Note: the PDK is modified. The flow below ran on ASAP7 with modified .lib files, in which the cells' delays, pin capacitances and power were randomly rescaled. The results are therefore not those of the original ASAP7. The other PDK files (.lef, .gds, wire RC) are unchanged.

### src/rtl/dynamic_digit_scanner_pkg.sv
// Shared definitions for the digit scan engine and the seven-segment pattern decoder.
package dynamic_digit_scanner_pkg;

  localparam int CODE_W = 3;

  typedef enum logic [1:0] {
    ST_BLANK,
    ST_SCAN,
    ST_GAP
  } scan_state_e;

endpackage

### src/rtl/scan_dwell_counter.sv
// Terminal-count counter with clear. done is high while the count sits at TERMINAL-1.
module scan_dwell_counter #(
  parameter int TERMINAL = 1
) (
  input  logic clk,
  input  logic reset,
  input  logic clear,
  input  logic en,
  output logic done
);

  localparam int CNT_W = (TERMINAL > 1) ? $clog2(TERMINAL) : 1;

  logic [CNT_W-1:0] count_q, count_d;

  assign done = (count_q == CNT_W'(TERMINAL - 1));

  // NOTE: every variable assigned in always_comb gets a default first, so no path infers a latch.
  always_comb begin
    count_d = count_q;
    if (clear)   count_d = '0;
    else if (en) count_d = done ? '0 : count_q + CNT_W'(1);
  end

  // NOTE: sequential state uses non-blocking assignments so every register samples pre-edge values.
  always_ff @(posedge clk) begin
    if (reset) count_q <= '0;
    else       count_q <= count_d;
  end

endmodule

### src/rtl/dynamic_digit_scanner.sv
// Time-multiplexed digit scan engine with a one-deep frame buffer.
// Optional blinking of selected positions is enabled by defining DIGIT_BLINK_EN.
module dynamic_digit_scanner
  import dynamic_digit_scanner_pkg::*;
#(
  parameter int NUM_DIGITS = 3,
  parameter int SCAN_DIV   = 50000,
  parameter int GAP_CYCLES = 2
`ifdef DIGIT_BLINK_EN
  ,
  parameter int BLINK_SHIFT = 4
`endif
) (
  input  logic                         clk,
  input  logic                         reset,
  input  logic                         loadValid,
  output logic                         loadReady,
  input  logic [CODE_W*NUM_DIGITS-1:0] loadData,
  output logic [CODE_W-1:0]            dynamicDigit,
  output logic [NUM_DIGITS-1:0]        digitSelect,
  output logic                         frameStart
`ifdef DIGIT_BLINK_EN
  ,
  input  logic [NUM_DIGITS-1:0]        blinkMask
`endif
);

  localparam int IDX_W = $clog2(NUM_DIGITS);
  localparam logic [IDX_W-1:0] LAST_IDX = IDX_W'(NUM_DIGITS - 1);

  typedef logic [NUM_DIGITS-1:0][CODE_W-1:0] frame_t;

  scan_state_e           state_q, state_d;
  logic [IDX_W-1:0]      idx_q, idx_d;
  frame_t                pend_q, pend_d, disp_q, disp_d;
  logic                  pend_valid_q, pend_valid_d;
  logic [NUM_DIGITS-1:0] sel_q, sel_d;
  logic [CODE_W-1:0]     digit_q, digit_d;
  logic                  fs_q, fs_d;
  logic [NUM_DIGITS-1:0] blink_kill;
  logic                  dwell_done, gap_done, frame_edge;

  scan_dwell_counter #(.TERMINAL(SCAN_DIV)) u_dwell (
    .clk   (clk),
    .reset (reset),
    .clear (state_q != ST_SCAN),
    .en    (state_q == ST_SCAN),
    .done  (dwell_done)
  );

  scan_dwell_counter #(.TERMINAL(GAP_CYCLES)) u_gap (
    .clk   (clk),
    .reset (reset),
    .clear (state_q != ST_GAP),
    .en    (state_q == ST_GAP),
    .done  (gap_done)
  );

  // Leaving the last position is the only point where a new frame may be committed.
  assign frame_edge = (state_q == ST_SCAN) && dwell_done && (idx_q == LAST_IDX);

`ifdef DIGIT_BLINK_EN
  localparam int FC_W = BLINK_SHIFT + 1;
  logic [FC_W-1:0] frame_cnt_q, frame_cnt_d;

  assign frame_cnt_d = frame_edge ? frame_cnt_q + FC_W'(1) : frame_cnt_q;
  assign blink_kill  = frame_cnt_d[BLINK_SHIFT] ? blinkMask : '0;

  always_ff @(posedge clk) begin
    if (reset) frame_cnt_q <= '0;
    else       frame_cnt_q <= frame_cnt_d;
  end
`else
  assign blink_kill = '0;
`endif

  always_comb begin
    state_d      = state_q;
    idx_d        = idx_q;
    pend_d       = pend_q;
    pend_valid_d = pend_valid_q;
    disp_d       = disp_q;

    if (loadValid && !pend_valid_q) begin
      pend_d       = loadData;
      pend_valid_d = 1'b1;
    end

    unique case (state_q)
      ST_BLANK: begin
        if (pend_valid_q) begin
          state_d      = ST_SCAN;
          disp_d       = pend_q;
          pend_valid_d = 1'b0;
          idx_d        = '0;
        end
      end
      ST_SCAN: begin
        if (dwell_done) begin
          state_d = ST_GAP;
          idx_d   = (idx_q == LAST_IDX) ? '0 : idx_q + IDX_W'(1);
          if (frame_edge && pend_valid_q) begin
            disp_d       = pend_q;
            pend_valid_d = 1'b0;
          end
        end
      end
      ST_GAP:  if (gap_done) state_d = ST_SCAN;
      default: state_d = ST_BLANK;
    endcase

    // Outputs are derived from next state so the registered ports line up with the state they describe.
    sel_d   = (state_d == ST_SCAN) ? ((NUM_DIGITS'(1) << idx_d) & ~blink_kill) : '0;
    digit_d = (state_d == ST_BLANK) ? '0 : disp_d[idx_d];
    fs_d    = (state_d == ST_SCAN) && (state_q != ST_SCAN) && (idx_d == '0);
  end

  // NOTE: the frame buffers are a few flops, so they are reset outright rather than left undefined.
  always_ff @(posedge clk) begin
    if (reset) begin
      state_q      <= ST_BLANK;
      idx_q        <= '0;
      pend_q       <= '0;
      pend_valid_q <= 1'b0;
      disp_q       <= '0;
      sel_q        <= '0;
      digit_q      <= '0;
      fs_q         <= 1'b0;
    end else begin
      state_q      <= state_d;
      idx_q        <= idx_d;
      pend_q       <= pend_d;
      pend_valid_q <= pend_valid_d;
      disp_q       <= disp_d;
      sel_q        <= sel_d;
      digit_q      <= digit_d;
      fs_q         <= fs_d;
    end
  end

  assign loadReady    = !pend_valid_q;
  assign digitSelect  = sel_q;
  assign dynamicDigit = digit_q;
  assign frameStart   = fs_q;

endmodule

### config.mk
export PLATFORM = asap7
export DESIGN_NAME = dynamic_digit_scanner
export DESIGN_NICKNAME = d
export VERILOG_FILES = /design/src/rtl/dynamic_digit_scanner_pkg.sv /design/src/rtl/scan_dwell_counter.sv /design/src/rtl/dynamic_digit_scanner.sv
export SDC_FILE = /design/constraint.sdc
export NUM_CORES = 1
export LEC_CHECK = 0
export BUFFER_PORTS_ARGS = -buffer_cell BUFx2_ASAP7_75t_R
export CAP_MARGIN = 25
export CELL_PAD_IN_SITES_DETAIL_PLACEMENT = 0
export CELL_PAD_IN_SITES_GLOBAL_PLACEMENT = 1
export CORE_MARGIN = 1
export CORE_UTILIZATION = 25
export CORNER = TC
export DETAILED_ROUTE_END_ITERATION = 8
export GPL_TIMING_DRIVEN = 0
export PLACE_DENSITY = 0.45
export SKIP_CTS_REPAIR_TIMING = 1
export SLEW_MARGIN = 25
export SYNTH_ARGS = -nofsm -noshare
export SYNTH_HDL_FRONTEND = slang
export SYNTH_HIERARCHICAL = 1
export SYNTH_MINIMUM_KEEP_SIZE = 0
export SYNTH_SLANG_ARGS = --single-unit
export TC_NLDM_LIB_FILES = /design/modified/asap7sc7p5t_AO_RVT_TT_nldm_211120.lib /design/modified/asap7sc7p5t_INVBUF_RVT_TT_nldm_220122.lib /design/modified/asap7sc7p5t_OA_RVT_TT_nldm_211120.lib /design/modified/asap7sc7p5t_SIMPLE_RVT_TT_nldm_211120.lib /design/modified/asap7sc7p5t_SEQ_RVT_TT_nldm_220123.lib
### constraint.sdc
# times in ps, capacitances in fF
create_clock -name clk -period 535 [get_ports clk]
set_input_delay 80.25 -clock clk [delete_from_list [all_inputs] [get_ports clk]]
set_output_delay 80.25 -clock clk [all_outputs]
set_load 3 [all_outputs]
### asap7_excerpts/config.mk
# Some lines of asap7/config.mk
# A value set with ?= is a default, which the design's own settings replace.
export DONT_USE_CELLS          = *x1p*_ASAP7* *xp*_ASAP7*
export DONT_USE_CELLS          += SDF* ICG*
export PLACE_DENSITY ?= 0.60
export MIN_ROUTING_LAYER       ?= M2
export MIN_CLK_ROUTING_LAYER   ?= M4
export MAX_ROUTING_LAYER       ?= M7
### asap7_excerpts/tech.lef
# Some lines of asap7/lef/asap7_tech_1x_201209.lef
LAYER M2
  TYPE ROUTING ;
  DIRECTION HORIZONTAL ;
  WIDTH 0.018 ;
  PITCH 0.045 0.036 ;
END M2
LAYER M3
  TYPE ROUTING ;
  DIRECTION VERTICAL ;
  PITCH 0.036 ;
  WIDTH 0.018 ;
END M3
LAYER M4
  TYPE ROUTING ;
  DIRECTION HORIZONTAL ;
  PITCH 0.048 ;
  WIDTH 0.024 ;
END M4
LAYER M5
  TYPE ROUTING ;
  DIRECTION VERTICAL ;
  PITCH 0.048 ;
  WIDTH 0.024 ;
END M5
LAYER M6
  TYPE ROUTING ;
  DIRECTION HORIZONTAL ;
  PITCH 0.064 ;
  WIDTH 0.032 ;
END M6
LAYER M7
  TYPE ROUTING ;
  DIRECTION VERTICAL ;
  PITCH 0.064 ;
  WIDTH 0.032 ;
  TYPE ROUTING ;
  DIRECTION VERTICAL ;
END M7
# Some lines of asap7/lef/asap7sc7p5t_28_R_1x_220121a.lef
SITE asap7sc7p5t
  CLASS CORE ;
  SIZE 0.054 BY 0.270 ;
END asap7sc7p5t
### asap7_excerpts/setRC.tcl
# Some lines of asap7/setRC.tcl
# kohm/um and fF/um, for estimates until the routed wires are extracted.
set_layer_rc -layer M2 -resistance 4.62311E-02 -capacitance 1.84542E-01
set_layer_rc -layer M3 -resistance 3.63251E-02 -capacitance 1.53955E-01
set_layer_rc -layer M4 -resistance 2.03083E-02 -capacitance 1.89434E-01
set_layer_rc -layer M5 -resistance 1.93005E-02 -capacitance 1.71593E-01
set_layer_rc -layer M6 -resistance 1.18619E-02 -capacitance 1.76146E-01
set_layer_rc -layer M7 -resistance 1.25311E-02 -capacitance 1.47030E-01
set_wire_rc -signal -resistance 3.23151E-02 -capacitance 1.73323E-01
set_wire_rc -clock -resistance 5.13971E-02 -capacitance 1.44549E-01
### asap7_excerpts/modified/cells.lib
/* modified .lib: these are not the original PDK's values */
/* An excerpt, not the whole library; the values are the modified ones that the flow read. Cells:
   for some kinds of gate, the type with the most total area after synthesis of run 1. It also
   covers part of the worst setup path after layout of run 1. Some of that path's arcs have their
   delay table, with only the index points near the path's slews and loads. The other tables are
   samples, cut to their first index points. Units and nominal conditions, the same in each file,
   are given once. Everything else is left out. */
/* /design/modified/asap7sc7p5t_AO_RVT_TT_nldm_211120.lib (modified) */
library (asap7sc7p5t_AO_RVT_TT_nldm_211120) {
  delay_model : table_lookup;
  capacitive_load_unit (1,ff);
  leakage_power_unit : "1pW";
  time_unit : "1ps";
  voltage_unit : "1V";
  nom_voltage : 0.7;
  lu_table_template (delay_template_7x7_x1) {
    variable_1 : input_net_transition;
    variable_2 : total_output_net_capacitance;
  }
  cell (AO21x1_ASAP7_75t_R) {
    area : 0.08748;
    leakage_power () {
      value : 93.4264;
    }
    pin (Y) {
      direction : output;
      function : "(A1 * A2) + (B)";
      max_capacitance : 46.08;
      timing () {
        related_pin : "A1";
        timing_sense : positive_unate;
        timing_type : combinational;
        cell_rise (delay_template_7x7_x1) {
          index_1 ("5, 10, 20");
          index_2 ("0.72, 1.44");
          values ( \
            "14.1359, 16.9105", \
            "15.0752, 17.8484", \
            "16.8006, 19.5767" \
          );
        }
      }
    }
    pin (A1) {
      direction : input;
      capacitance : 0.500422;
    }
    pin (A2) {
      direction : input;
      capacitance : 0.513018;
    }
    pin (B) {
      direction : input;
      capacitance : 0.513663;
    }
  }
}
/* /design/modified/asap7sc7p5t_INVBUF_RVT_TT_nldm_220122.lib (modified) */
library (asap7sc7p5t_INVBUF_RVT_TT_nldm_211120) {
  lu_table_template (delay_template_7x7_x1) {
    variable_1 : input_net_transition;
    variable_2 : total_output_net_capacitance;
  }
  power_lut_template (power_template_7x7_x1) {
    variable_1 : input_transition_time;
    variable_2 : total_output_net_capacitance;
  }
  cell (BUFx2_ASAP7_75t_R) {
    area : 0.0729;
    leakage_power () {
      value : 145.976;
    }
    pin (Y) {
      direction : output;
      function : "A";
      max_capacitance : 92.16;
      internal_power () {
        related_pin : "A";
        rise_power (power_template_7x7_x1) {
          index_1 ("5, 10, 20");
          index_2 ("1.44, 2.88");
          values ( \
            "0.225931, 0.236735", \
            "0.221192, 0.2311", \
            "0.211329, 0.217654" \
          );
        }
      }
    }
    pin (A) {
      direction : input;
      capacitance : 0.438109;
    }
  }
  cell (BUFx4f_ASAP7_75t_R) {
    area : 0.11664;
    pin (Y) {
      direction : output;
      function : "A";
      max_capacitance : 184.32;
      timing () {
        related_pin : "A";
        timing_sense : positive_unate;
        timing_type : combinational;
        cell_fall (delay_template_7x7_x1) {
          index_1 ("10, 20");
          index_2 ("5.76, 11.52, 23.04");
          values ( \
            "15.3864, 18.9886, 25.6757", \
            "17.8992, 21.4925, 28.1471" \
          );
        }
      }
    }
    pin (A) {
      direction : input;
      capacitance : 0.823436;
    }
  }
  cell (INVx1_ASAP7_75t_R) {
    area : 0.04374;
    leakage_power () {
      value : 57.2979;
    }
    pin (Y) {
      direction : output;
      function : "!A";
      max_capacitance : 46.08;
      timing () {
        related_pin : "A";
        timing_sense : negative_unate;
        timing_type : combinational;
        cell_rise (delay_template_7x7_x1) {
          index_1 ("5, 10, 20");
          index_2 ("0.72, 1.44");
          values ( \
            "6.07829, 8.6603", \
            "7.65544, 10.222", \
            "10.202, 13.4364" \
          );
        }
      }
    }
    pin (A) {
      direction : input;
      capacitance : 0.657124;
    }
  }
}
/* /design/modified/asap7sc7p5t_OA_RVT_TT_nldm_211120.lib (modified) */
library (asap7sc7p5t_OA_RVT_TT_nldm_211120) {
  lu_table_template (delay_template_7x7_x1) {
    variable_1 : input_net_transition;
    variable_2 : total_output_net_capacitance;
  }
  power_lut_template (power_template_7x7_x1) {
    variable_1 : input_transition_time;
    variable_2 : total_output_net_capacitance;
  }
  cell (OAI21x1_ASAP7_75t_R) {
    area : 0.11664;
    leakage_power () {
      value : 180.71;
    }
    pin (Y) {
      direction : output;
      function : "(!A1 * !A2) + (!B)";
      max_capacitance : 46.08;
      timing () {
        related_pin : "A2";
        timing_sense : negative_unate;
        timing_type : combinational;
        cell_rise (delay_template_7x7_x1) {
          index_1 ("5, 10, 20, 40");
          index_2 ("0.72, 1.44, 2.88");
          values ( \
            "8.36908, 10.6663, 15.2252", \
            "9.46963, 11.7733, 16.3484", \
            "11.4682, 13.939, 18.5134", \
            "14.3944, 17.3436, 22.6057" \
          );
        }
      }
      internal_power () {
        related_pin : "B";
        when : "(!A1 * A2)";
        rise_power (power_template_7x7_x1) {
          index_1 ("5, 10, 20");
          index_2 ("0.72, 1.44");
          values ( \
            "0.350216, 0.353978", \
            "0.340015, 0.346828", \
            "0.335582, 0.337573" \
          );
        }
      }
    }
    pin (A1) {
      direction : input;
      capacitance : 0.912168;
    }
    pin (A2) {
      direction : input;
      capacitance : 0.781048;
    }
    pin (B) {
      direction : input;
      capacitance : 1.02557;
    }
  }
}
/* /design/modified/asap7sc7p5t_SIMPLE_RVT_TT_nldm_211120.lib (modified) */
library (asap7sc7p5t_SIMPLE_RVT_TT_nldm_211120) {
  lu_table_template (delay_template_7x7_x1) {
    variable_1 : input_net_transition;
    variable_2 : total_output_net_capacitance;
  }
  cell (AND3x1_ASAP7_75t_R) {
    area : 0.08748;
    leakage_power () {
      value : 80.608;
    }
    pin (Y) {
      direction : output;
      function : "(A * B * C)";
      max_capacitance : 46.08;
    }
    pin (A) {
      direction : input;
      capacitance : 0.430521;
    }
    pin (B) {
      direction : input;
      capacitance : 0.403701;
    }
    pin (C) {
      direction : input;
      capacitance : 0.403172;
    }
  }
  cell (AND4x1_ASAP7_75t_R) {
    area : 0.10206;
    pin (Y) {
      direction : output;
      function : "(A * B * C * D)";
      max_capacitance : 46.08;
      timing () {
        related_pin : "D";
        timing_sense : positive_unate;
        timing_type : combinational;
        cell_rise (delay_template_7x7_x1) {
          index_1 ("5, 10, 20");
          index_2 ("0.72, 1.44, 2.88");
          values ( \
            "21.5997, 24.6368, 29.7368", \
            "22.2627, 25.2995, 30.3957", \
            "23.4004, 26.4323, 31.525" \
          );
        }
      }
    }
    pin (A) {
      direction : input;
      capacitance : 0.434073;
    }
    pin (B) {
      direction : input;
      capacitance : 0.40334;
    }
    pin (C) {
      direction : input;
      capacitance : 0.400992;
    }
    pin (D) {
      direction : input;
      capacitance : 0.414479;
    }
  }
  cell (NAND2x1_ASAP7_75t_R) {
    area : 0.08748;
    leakage_power () {
      value : 116.781;
    }
    pin (Y) {
      direction : output;
      function : "(!A) + (!B)";
      max_capacitance : 46.08;
      timing () {
        related_pin : "B";
        timing_sense : negative_unate;
        timing_type : combinational;
        cell_fall (delay_template_7x7_x1) {
          index_1 ("20, 40");
          index_2 ("0.72, 1.44, 2.88");
          values ( \
            "6.53811, 8.38963, 11.3572", \
            "8.25837, 10.8155, 14.8269" \
          );
        }
      }
    }
    pin (A) {
      direction : input;
      capacitance : 0.861459;
    }
    pin (B) {
      direction : input;
      capacitance : 0.861588;
    }
  }
  cell (NOR3x1_ASAP7_75t_R) {
    area : 0.16038;
    pin (Y) {
      direction : output;
      function : "(!A * !B * !C)";
      max_capacitance : 46.08;
      timing () {
        related_pin : "B";
        timing_sense : negative_unate;
        timing_type : combinational;
        cell_rise (delay_template_7x7_x1) {
          index_1 ("20, 40");
          index_2 ("2.88, 5.76, 11.52");
          values ( \
            "18.3229, 26.9985, 44.2283", \
            "21.9518, 30.8546, 48.1607" \
          );
        }
      }
    }
    pin (A) {
      direction : input;
      capacitance : 1.00004;
    }
    pin (B) {
      direction : input;
      capacitance : 0.97144;
    }
    pin (C) {
      direction : input;
      capacitance : 0.938752;
    }
  }
  cell (NOR3x2_ASAP7_75t_R) {
    area : 0.2916;
    leakage_power () {
      value : 121.792;
    }
    pin (Y) {
      direction : output;
      function : "(!A * !B * !C)";
      max_capacitance : 92.16;
    }
    pin (A) {
      direction : input;
      capacitance : 2.02377;
    }
    pin (B) {
      direction : input;
      capacitance : 1.97915;
    }
    pin (C) {
      direction : input;
      capacitance : 1.82573;
    }
  }
  cell (OR3x1_ASAP7_75t_R) {
    area : 0.08748;
    leakage_power () {
      value : 74.0899;
    }
    pin (Y) {
      direction : output;
      function : "(A) + (B) + (C)";
      max_capacitance : 46.08;
    }
    pin (A) {
      direction : input;
      capacitance : 0.621084;
    }
    pin (B) {
      direction : input;
      capacitance : 0.580715;
    }
    pin (C) {
      direction : input;
      capacitance : 0.581015;
    }
  }
  cell (OR5x1_ASAP7_75t_R) {
    area : 0.11664;
    pin (Y) {
      direction : output;
      function : "(A) + (B) + (C) + (D) + (E)";
      max_capacitance : 46.08;
      timing () {
        related_pin : "C";
        timing_sense : positive_unate;
        timing_type : combinational;
        cell_fall (delay_template_7x7_x1) {
          index_1 ("5, 10");
          index_2 ("1.44, 2.88");
          values ( \
            "44.7206, 51.5347", \
            "45.7351, 52.5691" \
          );
        }
      }
    }
    pin (A) {
      direction : input;
      capacitance : 0.542494;
    }
    pin (B) {
      direction : input;
      capacitance : 0.49315;
    }
    pin (C) {
      direction : input;
      capacitance : 0.491406;
    }
    pin (D) {
      direction : input;
      capacitance : 0.492068;
    }
    pin (E) {
      direction : input;
      capacitance : 0.531241;
    }
  }
  cell (XOR2x2_ASAP7_75t_R) {
    area : 0.16038;
    leakage_power () {
      value : 189.043;
    }
    pin (Y) {
      direction : output;
      function : "(A * !B) + (!A * B)";
      max_capacitance : 92.16;
      timing () {
        related_pin : "A";
        timing_sense : positive_unate;
        timing_type : combinational;
        when : "!B";
        cell_rise (delay_template_7x7_x1) {
          index_1 ("5, 10");
          index_2 ("1.44, 2.88");
          values ( \
            "14.5583, 17.0273", \
            "15.3207, 17.788" \
          );
        }
      }
    }
    pin (A) {
      direction : input;
      capacitance : 0.893212;
    }
    pin (B) {
      direction : input;
      capacitance : 0.94287;
    }
  }
}
/* /design/modified/asap7sc7p5t_SEQ_RVT_TT_nldm_220123.lib (modified) */
library (asap7sc7p5t_SEQ_RVT_TT_nldm_220123) {
  lu_table_template (delay_template_7x7) {
    variable_1 : input_net_transition;
    variable_2 : total_output_net_capacitance;
  }
  power_lut_template (passive_power_template_7x1) {
    variable_1 : input_transition_time;
  }
  cell (DFFHQNx1_ASAP7_75t_R) {
    area : 0.2916;
    leakage_power () {
      value : 248.116;
    }
    pin (QN) {
      direction : output;
      function : "IQN";
      max_capacitance : 46.08;
      timing () {
        related_pin : "CLK";
        timing_sense : non_unate;
        timing_type : rising_edge;
        cell_fall (delay_template_7x7) {
          index_1 ("10, 20");
          index_2 ("2.88, 5.76");
          values ( \
            "44.9055, 54.1013", \
            "47.3262, 56.5242" \
          );
        }
      }
    }
    pin (CLK) {
      direction : input;
      capacitance : 0.394031;
      internal_power () {
        when : "(!D * !QN)";
        fall_power (passive_power_template_7x1) {
          index_1 ("5, 10");
          values ( \
            "0.625482, 0.621741" \
          );
        }
      }
    }
    pin (D) {
      direction : input;
      capacitance : 0.463822;
    }
    ff (IQN,IQNN) {
      clocked_on : "CLK";
      next_state : "!D";
    }
  }
}
# results with the modified .lib
# Use of the excerpt's cells after synthesis of run 1
# synth_cell_usage
lib_cell	count	total_area_um2
DFFHQNx1	47	13.705
BUFx2	37	2.697
OAI21x1	20	2.333
AND3x1	24	2.100
OR3x1	18	1.575
NAND2x1	17	1.487
INVx1	30	1.312
AND4x1	9	0.919
OR5x1	6	0.700
XOR2x2	3	0.481
NOR3x2	1	0.292
AO21x1	2	0.175
NOR3x1	1	0.160
BUFx4f	1	0.117
other types (16)	59	6.998
all cells	275	35.050

# Slew, load and delay along the final worst setup path of run 1
# Loads are pin plus wire capacitance. Wire resistance can move a delay away from a plain table lookup.
# layout_path_start
path_kind	register -> register
launch_clk_at_ps	38.4
# layout_path_arcs
lib_cell	pins	edges	input_wire_delay_ps	in_slew_ps	load_cap_fF	cell_delay_ps	out_arrival_ps
DFFHQNx1	CLK -> QN	rise -> fall	0.0	18.4	3.79	49.7	88.2
OR2x2	A -> Y	fall -> fall	0.4	31.2	0.52	26.0	114.6
OR5x1	C -> Y	fall -> fall	0.0	7.9	2.06	48.1	162.7
NOR3x1	B -> Y	fall -> rise	0.3	25.1	3.72	21.6	184.6
NAND2x1	B -> Y	rise -> fall	0.4	33.2	1.05	8.7	193.7
OA21x2	A2 -> Y	fall -> fall	0.1	9.9	0.93	19.3	213.1
BUFx3	A -> Y	fall -> fall	0.1	7.9	7.41	16.8	230.0
BUFx4f	A -> Y	fall -> fall	1.3	16.5	9.43	18.5	249.8
OAI21x1	A2 -> Y	fall -> rise	2.2	16.9	1.05	11.9	263.9
AND4x1	D -> Y	rise -> rise	0.1	17.7	1.02	24.3	288.3
OA31x2	A1 -> Y	rise -> rise	0.1	12.6	0.63	22.4	310.9
# layout_path_end
t_arrival_ps	310.9
required_time_ps	566.3
setup_slack_ps	255.4

# results with the modified .lib
==> results of run 1 <==
[cells in the mapped netlist]
cell type and instances:
BUFx4f 1, BUFx3 2, OAI21x1 20, OA211x2 12, AND3x1 24, BUFx2 37, NOR2x1 1, NAND3x1 1
OA31x2 4, OR4x1 2, NOR3x2 1, XOR2x1 1, AND5x1 1, OR4x2 2, XOR2x2 3, XNOR2x2 2
INVx1 30, NAND2x2 1, OR3x1 18, BUFx6f 6, OA21x2 7, AOI21x1 1, AND2x2 8, AND4x1 9
NAND2x1 17, NOR3x1 1, OR5x1 6, OR2x2 8, DFFHQNx1 47, AO21x1 2
[worst register-to-register path, stage delays in order, from the launching register on]
cell	delay [ps]
DFFHQNx1	50
OR2x2	26
OR5x1	48
NOR3x1	22
NAND2x1	9
OA21x2	19
BUFx3	17
BUFx4f	20
OAI21x1	14
AND4x1	24
OA31x2	23
[final timing paths]
| check | depth (start not counted) | to | slack (ps) | from |
|---|---|---|---|---|
| max reg2reg | 10 | dynamicDigit[0] | 255 | u_dwell/count_q[6] |
| min reg2reg | 1 | u_dwell/count_q[7] | 45 | u_dwell/count_q[7] |
| max | 10 | dynamicDigit[0] | 255 | u_dwell/count_q[6] |
| min | 1 | u_dwell/count_q[7] | 45 | u_dwell/count_q[7] |
[metal layers]
metal,vias to the layer above,global-route usage [%],routed length (microns)
M4,14,1.55,29
M3,58,7.68,283
M2,1181,10.2,314
M1,951,-,-
M6,0,0,0
M5,0,1.48,18
M7,-,0,0
[logic make-up (layout without fill, tap and decap cells)]
kind of cell / after synthesis / in the layout / share of synthesized area [%]
and+or+nand+nor: 100 / 100 / 27.3
buffers and inverters: 76 / 103 / 14.8
DFF: 47 / 47 / 39.1
AOI/OAI and AO/OA: 46 / 46 / 16.0
xor gates and xnor gates: 6 / 6 / 2.79
[through the flow]
stage	cell area, sq um	setup WS (ps)
5_1_grt	39.7	245
4_1_cts	39.7	254
3_5_place_dp	38.9	255
3_3_place_gp	38.9	254
2_1_floorplan	35.1	275
6_report	39.7	255
[state kept, by name, summed over array words and instances (netlist names)]
| register | flops |
|---|---|
| u_dwell/count_q | 16 |
| disp_q | 9 |
| pend_q | 9 |
| digitSelect | 3 |
| dynamicDigit | 3 |
| idx_q | 2 |
| state_q | 2 |
| frameStart | 1 |
| pend_valid_q | 1 |
| u_gap/done | 1 |
[placed cells by master, fill, tap and decap left out, types with 6 or more instances in the layout]
| cell | count |
|---|---|
| OAI21x1 | 20 |
| OR5x1 | 6 |
| DFFHQNx1 | 47 |
| OA211x2 | 12 |
| AND3x1 | 24 |
| OR2x2 | 8 |
| INVx1 | 30 |
| BUFx2 | 56 |
| NAND2x1 | 17 |
| OA21x2 | 7 |
| BUFx6f | 6 |
| AND2x2 | 8 |
| AND4x1 | 9 |
| OR3x1 | 18 |
[report_power, final]
part / leakage, nW / internal (W) / switching [W]
clock: 0.896 / 0.0000243 / 0.0000333
combinational: 25.5 / 0.0000206 / 0.0000146
sequential: 11.3 / 0.000120 / 0.00000259
total: 37.7 / 0.000165 / 0.0000505
[cell type report]
type / count / area share, %
Buffer: 46 / 9.74
Clock buffer: 5 / 1.29
Clock inverter: 3 / 0.551
Inverter: 30 / 3.31
Multi-Input combinational cell: 152 / 40.8
Sequential cell: 47 / 34.5
Tap cell: 86 / 6.32
Timing Repair Buffer: 19 / 3.49
==> results.py, run 1 <==
metrics = {
    "min_path": {
        "hold_path_class": "register to register",
    },
    "cells_and_area": {
        "multi_input_area_sq_um": 16.2,
        "ff_latch_area_sq_um": 13.7,
        "area_growth_pct": 13.2,
        "diodes": 0,
        "layout.cells.non_filler": 388,
        "drive_gt1_share_pct": 40.1,
        "postLayoutCoreUtil_pct": 29.0,
        "fillerInstances": 665,
        "fin_nets": 313,
    },
    "critical_path": {
        "path_buf_inv": 2,
        "cp.required_ps": 566,
        "worstSetupStartpointType": "register",
        "slowest_stage": "DFFHQNx1",
        "crit_family": "simple AND/OR/NAND/NOR gates",
        "path_class": "register to register",
        "slowest_delay_ps": 50,
        "path_cells": "OR2x2 > OR5x1 > NOR3x1 > NAND2x1 > OA21x2 > BUFx3 > BUFx4f > OAI21x1 > AND4x1 > OA31x2",
        "crit_path_end_kind": "register",
        "worstPathArrival_ps": 311,
        "critPathMaxFanout": 10,
    },
    "grt": {
        "grt.total_usage_pct": 4.25,
        "grt_max_degree": 16,
        "overflow": 0,
        "grt_pass1_vias": 2066,
        "grt_pass1_wl_microns": 1020,
    },
    "clocking": {
        "htreeDepth": 2,
        "clock-root-buffer": "BUFx4",
        "cts_buffers": 5,
        "cts_tree": "built",
        "insertion_delay_ps": 39,
        "clkTransAtPathRegs_ps": 18,
        "clock_path_buffers": 2,
        "clock_sinks": 47,
    },
    "synth": {
        "netlist_area_sq_um": 35.1,
        "syn_avg_cell_area_sq_um": 0.127,
        "synthCells": 275,
        "synth_area_leaders": "DFFHQNx1 (39%), BUFx2 (7.7%), OAI21x1 (6.7%), AND3x1 (6.0%), OR3x1 (4.5%)",
        "synth_top_area_share_pct": 39.1,
        "ys_seq_area_share_pct": 39.1,
        "ys_seq_elements": 47,
        "yosysUniqueCellTypes": 30,
        "synth_area_leader_cell": "DFFHQNx1",
        "syn_nets": 287,
        "ys_warn_count": 34,
    },
    "job": {
        "drv_cap": 0,
    },
    "routing": {
        "post_drt_wl_per_cell_microns": 1.66,
        "routed_via_density": 5.68,
        "wl_microns": 645,
        "drt_iter0_markers": 30,
        "num_vias": 2204,
        "drtAntennaViolNets": 0,
        "drcViolationCount": 0,
        "drtPass1Iterations": 2,
    },
    "floorplan": {
        "rows": 43,
        "die_w_microns": 13.8,
        "die_area_sq_um": 192,
        "die_y_microns": 13.8,
        "ios": 20,
        "coreArea_sq_um": 137,
        "initial_core_util_pct": 25.6,
    },
    "power": {
        "powerDensity_mw_per_mm2": 5440,
        "fin_total_pwr_w": 0.000216,
        "peakVddDrop_v": 0.00121,
        "p_leak_nw": 37.7,
    },
    "sta": {
        "setup_tns_ps": 0,
        "slew_headroom_pct": 82.2,
        "fin_crit_sh_pct": 52.3,
        "min_period_ps": 280,
        "slew_viol_final": 0,
        "max_freq_ghz": 3.58,
        "rsz0062_at_grt": "no",
        "setup_viol": 0,
        "worst_slew_pin_slew_ps": 56.9,
        "fin_skew_ps": 2.78,
        "hold_viol": 0,
        "holdWs_ps": 45.2,
    },
    "place": {
        "hpwl_microns": 461,
        "post-place-cells": 380,
        "port_buffers": 19,
        "place.gp.congestion": 0.498,
    },
    "run_status": {
        "status": "completed",
    },
}
(Power assumes the default switching activity.)
==> run 2, diff against run 1 <==
clock period = 280 ps   (was 535 ps; I/O delays follow)
# results with the modified .lib
==> run 2 against run 1 <==
Die area did not move. Largest power group unchanged. Combinational power rose by 88%. Worst hold slack got worse by 33 ps. Total power rose by 91%. Maximum frequency rose by 3.1%. Via count rose by 0.59%. Flip-flop and latch count did not move. Routed wire length rose by 0.16%. Critical path depth fell by 1. Highest routed layer unchanged. Clock skew rose by 0.13 ps. Core utilization rose by 0.11 points. Non-clock buffer count rose by 2. Critical path type unchanged.
==> results.py, run 2 (synthesis gave the netlist of run 1 again) <==
metrics = {
    "grt": {
        "overflow": 0,
        "grt_max_degree": 16,
        "grt.total_usage_pct": 4.25,
        "grt_pass1_vias": 2066,
        "grt_pass1_wl_microns": 1020,
    },
    "routing": {
        "drtAntennaViolNets": 0,
        "drt_iter0_markers": 35,
        "wl_microns": 646,
        "routed_via_density": 5.68,
        "num_vias": 2217,
        "drcViolationCount": 0,
        "post_drt_wl_per_cell_microns": 1.66,
        "drtPass1Iterations": 2,
    },
    "clocking": {
        "clock_path_buffers": 2,
        "clkTransAtPathRegs_ps": 18,
        "htreeDepth": 2,
        "cts_tree": "built",
        "insertion_delay_ps": 39,
        "cts_buffers": 5,
        "clock_sinks": 47,
        "clock-root-buffer": "BUFx4",
    },
    "cells_and_area": {
        "ff_latch_area_sq_um": 13.7,
        "multi_input_area_sq_um": 16.2,
        "area_growth_pct": 13.6,
        "postLayoutCoreUtil_pct": 29.1,
        "fin_area_sq_um": 39.8,
        "largest_register": "u_dwell/count_q",
        "fillerInstances": 666,
        "top_regs": "u_dwell/count_q x16, disp_q x9, pend_q x9",
        "diodes": 0,
        "final_cell_mix": "BUFx2 (56), DFFHQNx1 (47), INVx1 (30), AND3x1 (24), OAI21x1 (20)",
        "fin_nets": 315,
        "largest_reg_flops": 16,
        "mostFrequentLayoutCell": "BUFx2",
        "drive_gt1_share_pct": 40.5,
    },
    "min_path": {
        "holdCritStartpoint": "reset",
        "min_path_cells": 2,
        "holdPathEnd": "u_gap/done",
        "hold_path_class": "primary input to register",
    },
    "sta": {
        "holdWs_ps": 11.8,
        "fin_skew_ps": 2.91,
        "setup_viol": 0,
        "hold_viol": 0,
        "fin_crit_sh_pct": 96.8,
        "slew_headroom_pct": 82.4,
        "max_freq_ghz": 3.69,
        "setup_tns_ps": 0,
        "min_period_ps": 271,
        "worst_slew_pin_slew_ps": 56.3,
        "rsz0062_at_grt": "no",
        "slew_viol_final": 0,
    },
    "critical_path": {
        "path_class": "register to register",
        "slowest_stage": "OR5x1",
        "worstPathArrival_ps": 307,
        "ff2ff_setup_slack_ps": 9,
        "cp.required_ps": 316,
        "rr_worst_depth": 9,
        "crit_path_end_kind": "register",
        "critPathMaxFanout": 19,
        "reg2reg_from": "u_dwell/count_q[6]",
        "crit_top_cell": "OR2x2",
        "path_cells": "OR2x2 > OR5x1 > NOR3x1 > NAND2x1 > OA21x2 > BUFx3 > OR2x2 > OA211x2 > BUFx2",
        "worstSetupStartpointType": "register",
        "r2r_end": "pend_valid_q",
        "slowest_delay_ps": 49,
    },
    "floorplan": {
        "die_area_sq_um": 192,
        "die_y_microns": 13.8,
        "die_w_microns": 13.8,
        "ios": 20,
        "coreArea_sq_um": 137,
        "initial_core_util_pct": 25.6,
        "rows": 43,
    },
    "place": {
        "hpwl_microns": 461,
        "port_buffers": 19,
        "postPlaceCellArea_sq_um": 38.9,
        "place.gp.congestion": 0.498,
    },
    "power": {
        "powerDensity_mw_per_mm2": 10300,
        "peakVddDrop_v": 0.00226,
        "fin_total_pwr_w": 0.000411,
        "p_leak_nw": 38.1,
    },
    "run_status": {
        "status": "completed",
    },
    "job": {
        "drv_cap": 0,
    },
}
==> run 2: report_power, final <==
group | total, W | leakage [nW] | switching (W) | internal (W)
combinational | 0.0000663 | 26.0 | 0.0000278 | 0.0000386
sequential | 0.000235 | 11.3 | 0.00000494 | 0.000230
clock | 0.000110 | 0.896 | 0.0000637 | 0.0000464
==> run 2: critical path, delay by kind of cell (launching register included) <==
kind	cells	cell delay (ps)
buffers and inverters	2	34
AND/OR/NAND/NOR	5	132
flip-flops	1	48
AO/OA/AOI/OAI	2	48
==> run 2: metal layers <==
metal / part of all wire, % / wire length, microns / global-route usage [%]
M2: 48 / 313 / 10.2
M3: 44 / 282 / 7.68
M4: 4.8 / 31 / 1.55
M5: 2.8 / 18 / 1.48
M6: 0 / 0 / 0
M7: 0 / 0 / 0
==> run 2: through the flow <==
step / std cells / worst slack [ps]
after global placement: 380 / -1.33
after CTS: 388 / -1.03
after detailed placement: 380 / 0.199
after global routing: 390 / 0.584
final: 390 / 8.83
after floorplan: 275 / 20.0
==> run 2: area by class of cell <==
cell class / instances / area share, %
Multi-Input combinational cell: 152 / 40.6
Clock buffer: 5 / 1.28
Tap cell: 86 / 6.30
Timing Repair Buffer: 22 / 4.14
Inverter: 30 / 3.30
Sequential cell: 47 / 34.4
Clock inverter: 3 / 0.549
Buffer: 45 / 9.41
==> run 2: how the worst max path moves through the flow <==
stage                     slack [ps]  cells past startpoint                from         endpoint
after floorplan                   20                     10  u_dwell/count_q[6]  dynamicDigit[0]
after global placement            -1                     10  u_dwell/count_q[6]  dynamicDigit[0]
after detailed placement         0.2                     10  u_dwell/count_q[6]  dynamicDigit[1]
after CTS                         -1                     10  u_dwell/count_q[6]  dynamicDigit[1]
after global routing             0.6                      9  u_dwell/count_q[6]  dynamicDigit[1]
final                              9                      9  u_dwell/count_q[6]     pend_valid_q
==> run 3, diff against run 2 <==
PLACE_DENSITY = 0.47   (was 0.45)
clock period = 240 ps   (was 280 ps; I/O delays follow)
# results with the modified .lib
==> run 3 against run 2 <==
Total power is 18% higher. The run now ends with negative setup slack unresolved. Largest power group unchanged. Cell count is 1.0% lower. Core utilization is 0.39 points higher. Clock-buffer cell count is 1 higher. Critical path type unchanged. Register-to-register slack worse by 33 ps.
==> results.py, run 3 (synthesis gave the netlist of run 1 again) <==
metrics = {
    "critical_path": {
        "rr_worst_depth": 8,
        "cp.required_ps": 271,
        "crit_path_end_kind": "register",
        "path_class": "register to register",
        "reg2reg_from": "u_dwell/count_q[6]",
        "critPathMaxFanout": 5,
        "r2r_end": "dynamicDigit[1]",
        "ff2ff_setup_slack_ps": -24,
        "worstPathArrival_ps": 295,
        "worstSetupStartpointType": "register",
    },
    "cells_and_area": {
        "final_cell_mix": "DFFHQNx1 (47), BUFx2 (44), INVx1 (30), AND3x1 (23), OAI21x1 (20)",
        "top_regs": "u_dwell/count_q x16, disp_q x9, pend_q x9",
        "diodes": 0,
        "area_growth_pct": 15.1,
        "fillerInstances": 682,
        "postLayoutCoreUtil_pct": 29.5,
        "drive_gt1_share_pct": 40.0,
        "largest_reg_flops": 16,
        "largest_register": "u_dwell/count_q",
        "mostFrequentLayoutCell": "DFFHQNx1",
        "fin_nets": 311,
    },
    "power": {
        "share_comb_of_total_power_pct": 16.9,
        "p_clk_share_pct": 26.6,
        "pwr-share-seq_pct": 56.5,
        "powerDensity_mw_per_mm2": 12100,
        "p_int_w": 0.000376,
        "switching_power_w": 0.000110,
        "peakVddDrop_v": 0.00352,
        "p_leak_nw": 39.8,
        "swShare_pct": 22.7,
    },
    "grt": {
        "grt_pass1_vias": 2059,
        "grt_pass1_wl_microns": 1020,
        "grt_max_degree": 15,
        "grt.total_usage_pct": 4.27,
        "overflow": 0,
    },
    "routing": {
        "drtAntennaViolNets": 0,
        "drtPass1Iterations": 4,
        "num_vias": 2203,
        "wl_m3_microns": 288,
        "wl_m4_microns": 33,
        "wl_m2_microns": 305,
        "drt_iter0_markers": 30,
        "routed_via_density": 5.71,
        "drcViolationCount": 0,
        "wl_microns": 645,
        "post_drt_wl_per_cell_microns": 1.67,
    },
    "clocking": {
        "clock_path_buffers": 2,
        "cts_tree": "built",
        "cts_buffers": 5,
        "clock_sinks": 47,
        "insertion_delay_ps": 39,
        "htreeDepth": 2,
        "clock-root-buffer": "BUFx4",
        "clkTransAtPathRegs_ps": 18,
    },
    "place": {
        "hpwl_microns": 455,
        "place.gp.congestion": 0.495,
        "pre_cts_slack_ps": -32.1,
        "port_buffers": 19,
    },
    "sta": {
        "slew_headroom_pct": 82.3,
        "hold_viol": 0,
        "setup_tns_ps": -116,
        "fin_skew_ps": 2.37,
        "min_period_ps": 264,
        "slew_viol_final": 0,
        "setup_viol": 10,
        "rsz0062_at_grt": "yes",
        "layout_setup_ws_ps": -24.1,
        "fin_crit_sh_pct": 110,
        "max_freq_ghz": 3.79,
        "worst_slew_pin_slew_ps": 56.5,
    },
    "min_path": {
        "holdCritStartpoint": "reset",
        "min_path_cells": 2,
        "holdPathEnd": "u_gap/done",
        "hold_path_class": "primary input to register",
    },
    "floorplan": {
        "initial_core_util_pct": 25.6,
        "die_y_microns": 13.8,
        "die_w_microns": 13.8,
        "rows": 43,
        "coreArea_sq_um": 137,
        "ios": 20,
        "die_area_sq_um": 192,
    },
    "run_status": {
        "status": "finished, violations left",
        "violations": "negative setup slack",
    },
    "job": {
        "drv_cap": 0,
    },
}
[run 3: cell types whose count changed in the layout (fill, tap and decap cells not counted)]
cell     before  now
BUFx12f       0    2
BUFx6f        6   10
INVx3         1    2
INVx2         1    0
INVx4         1    0
BUFx2        56   44
AND3x4        0    1
BUFx3         5    8
AND3x1       24   23
[run 3: area by class of cell]
| class | count | area [sq um] | area share, % |
|---|---|---|---|
| Sequential cell | 47 | 13.7 | 34.0 |
| Clock inverter | 2 | 0.146 | 0.361 |
| Multi-Input combinational cell | 152 | 16.3 | 40.4 |
| Buffer | 34 | 3.21 | 7.95 |
| Tap cell | 86 | 2.51 | 6.21 |
| Inverter | 30 | 1.31 | 3.25 |
| Clock buffer | 6 | 0.583 | 1.45 |
| Timing Repair Buffer | 29 | 2.61 | 6.47 |
[run 3: power groups by stage]
stage	clock network (W)	logic (W)	registers, W
after floorplan	0	0.0000676	0.000283
after global placement	0	0.0000816	0.000284
after detailed placement	0	0.0000814	0.000284
after CTS	0.000136	0.0000815	0.000275
after global routing	0.000142	0.0000869	0.000275
final	0.000130	0.0000823	0.000275
[run 3: stage by stage]
step           hold WS, ps  instances  instance area (sq um)  power, W
3_5_place_dp          44.5        380                   39.2  0.000365
5_1_grt               4.03        386                   40.4  0.000504
6_report              6.46        386                   40.4  0.000486
3_3_place_gp          44.4        380                   39.2  0.000365
4_1_cts               5.47        388                   39.9  0.000492
2_1_floorplan         32.8        275                   35.3  0.000351
[run 3: worst max-delay path by stage]
stage,from,to,slack (ps),cells after the start
global placement,u_dwell/count_q[6],dynamicDigit[0],-33,8
detailed placement,u_dwell/count_q[6],dynamicDigit[0],-32,8
floorplan,u_dwell/count_q[6],dynamicDigit[0],-12,10
global route,u_dwell/count_q[6],dynamicDigit[1],-33,8
CTS,u_dwell/count_q[6],dynamicDigit[1],-32,8
finish,u_dwell/count_q[6],dynamicDigit[1],-24,8
[run 3: worst max-delay path, cell delays in order, from the launching register on]
cell and delay (ps):
DFFHQNx1 46, OR2x2 25, OR5x1 47, NOR3x1 21
INVx1 12, OR4x1 39, NAND3x1 18, AND4x1 25
OA31x2 20
[run 3: metal layers]
| metal | GRT usage (%) | vias to the layer above | share of wire [%] |
|---|---|---|---|
| M1 | - | 948 | - |
| M2 | 9.95 | 1185 | 47 |
| M3 | 7.65 | 54 | 45 |
| M4 | 1.92 | 16 | 5.1 |
| M5 | 1.48 | 0 | 2.8 |
| M6 | 0 | 0 | 0 |
| M7 | 0 | - | 0 |
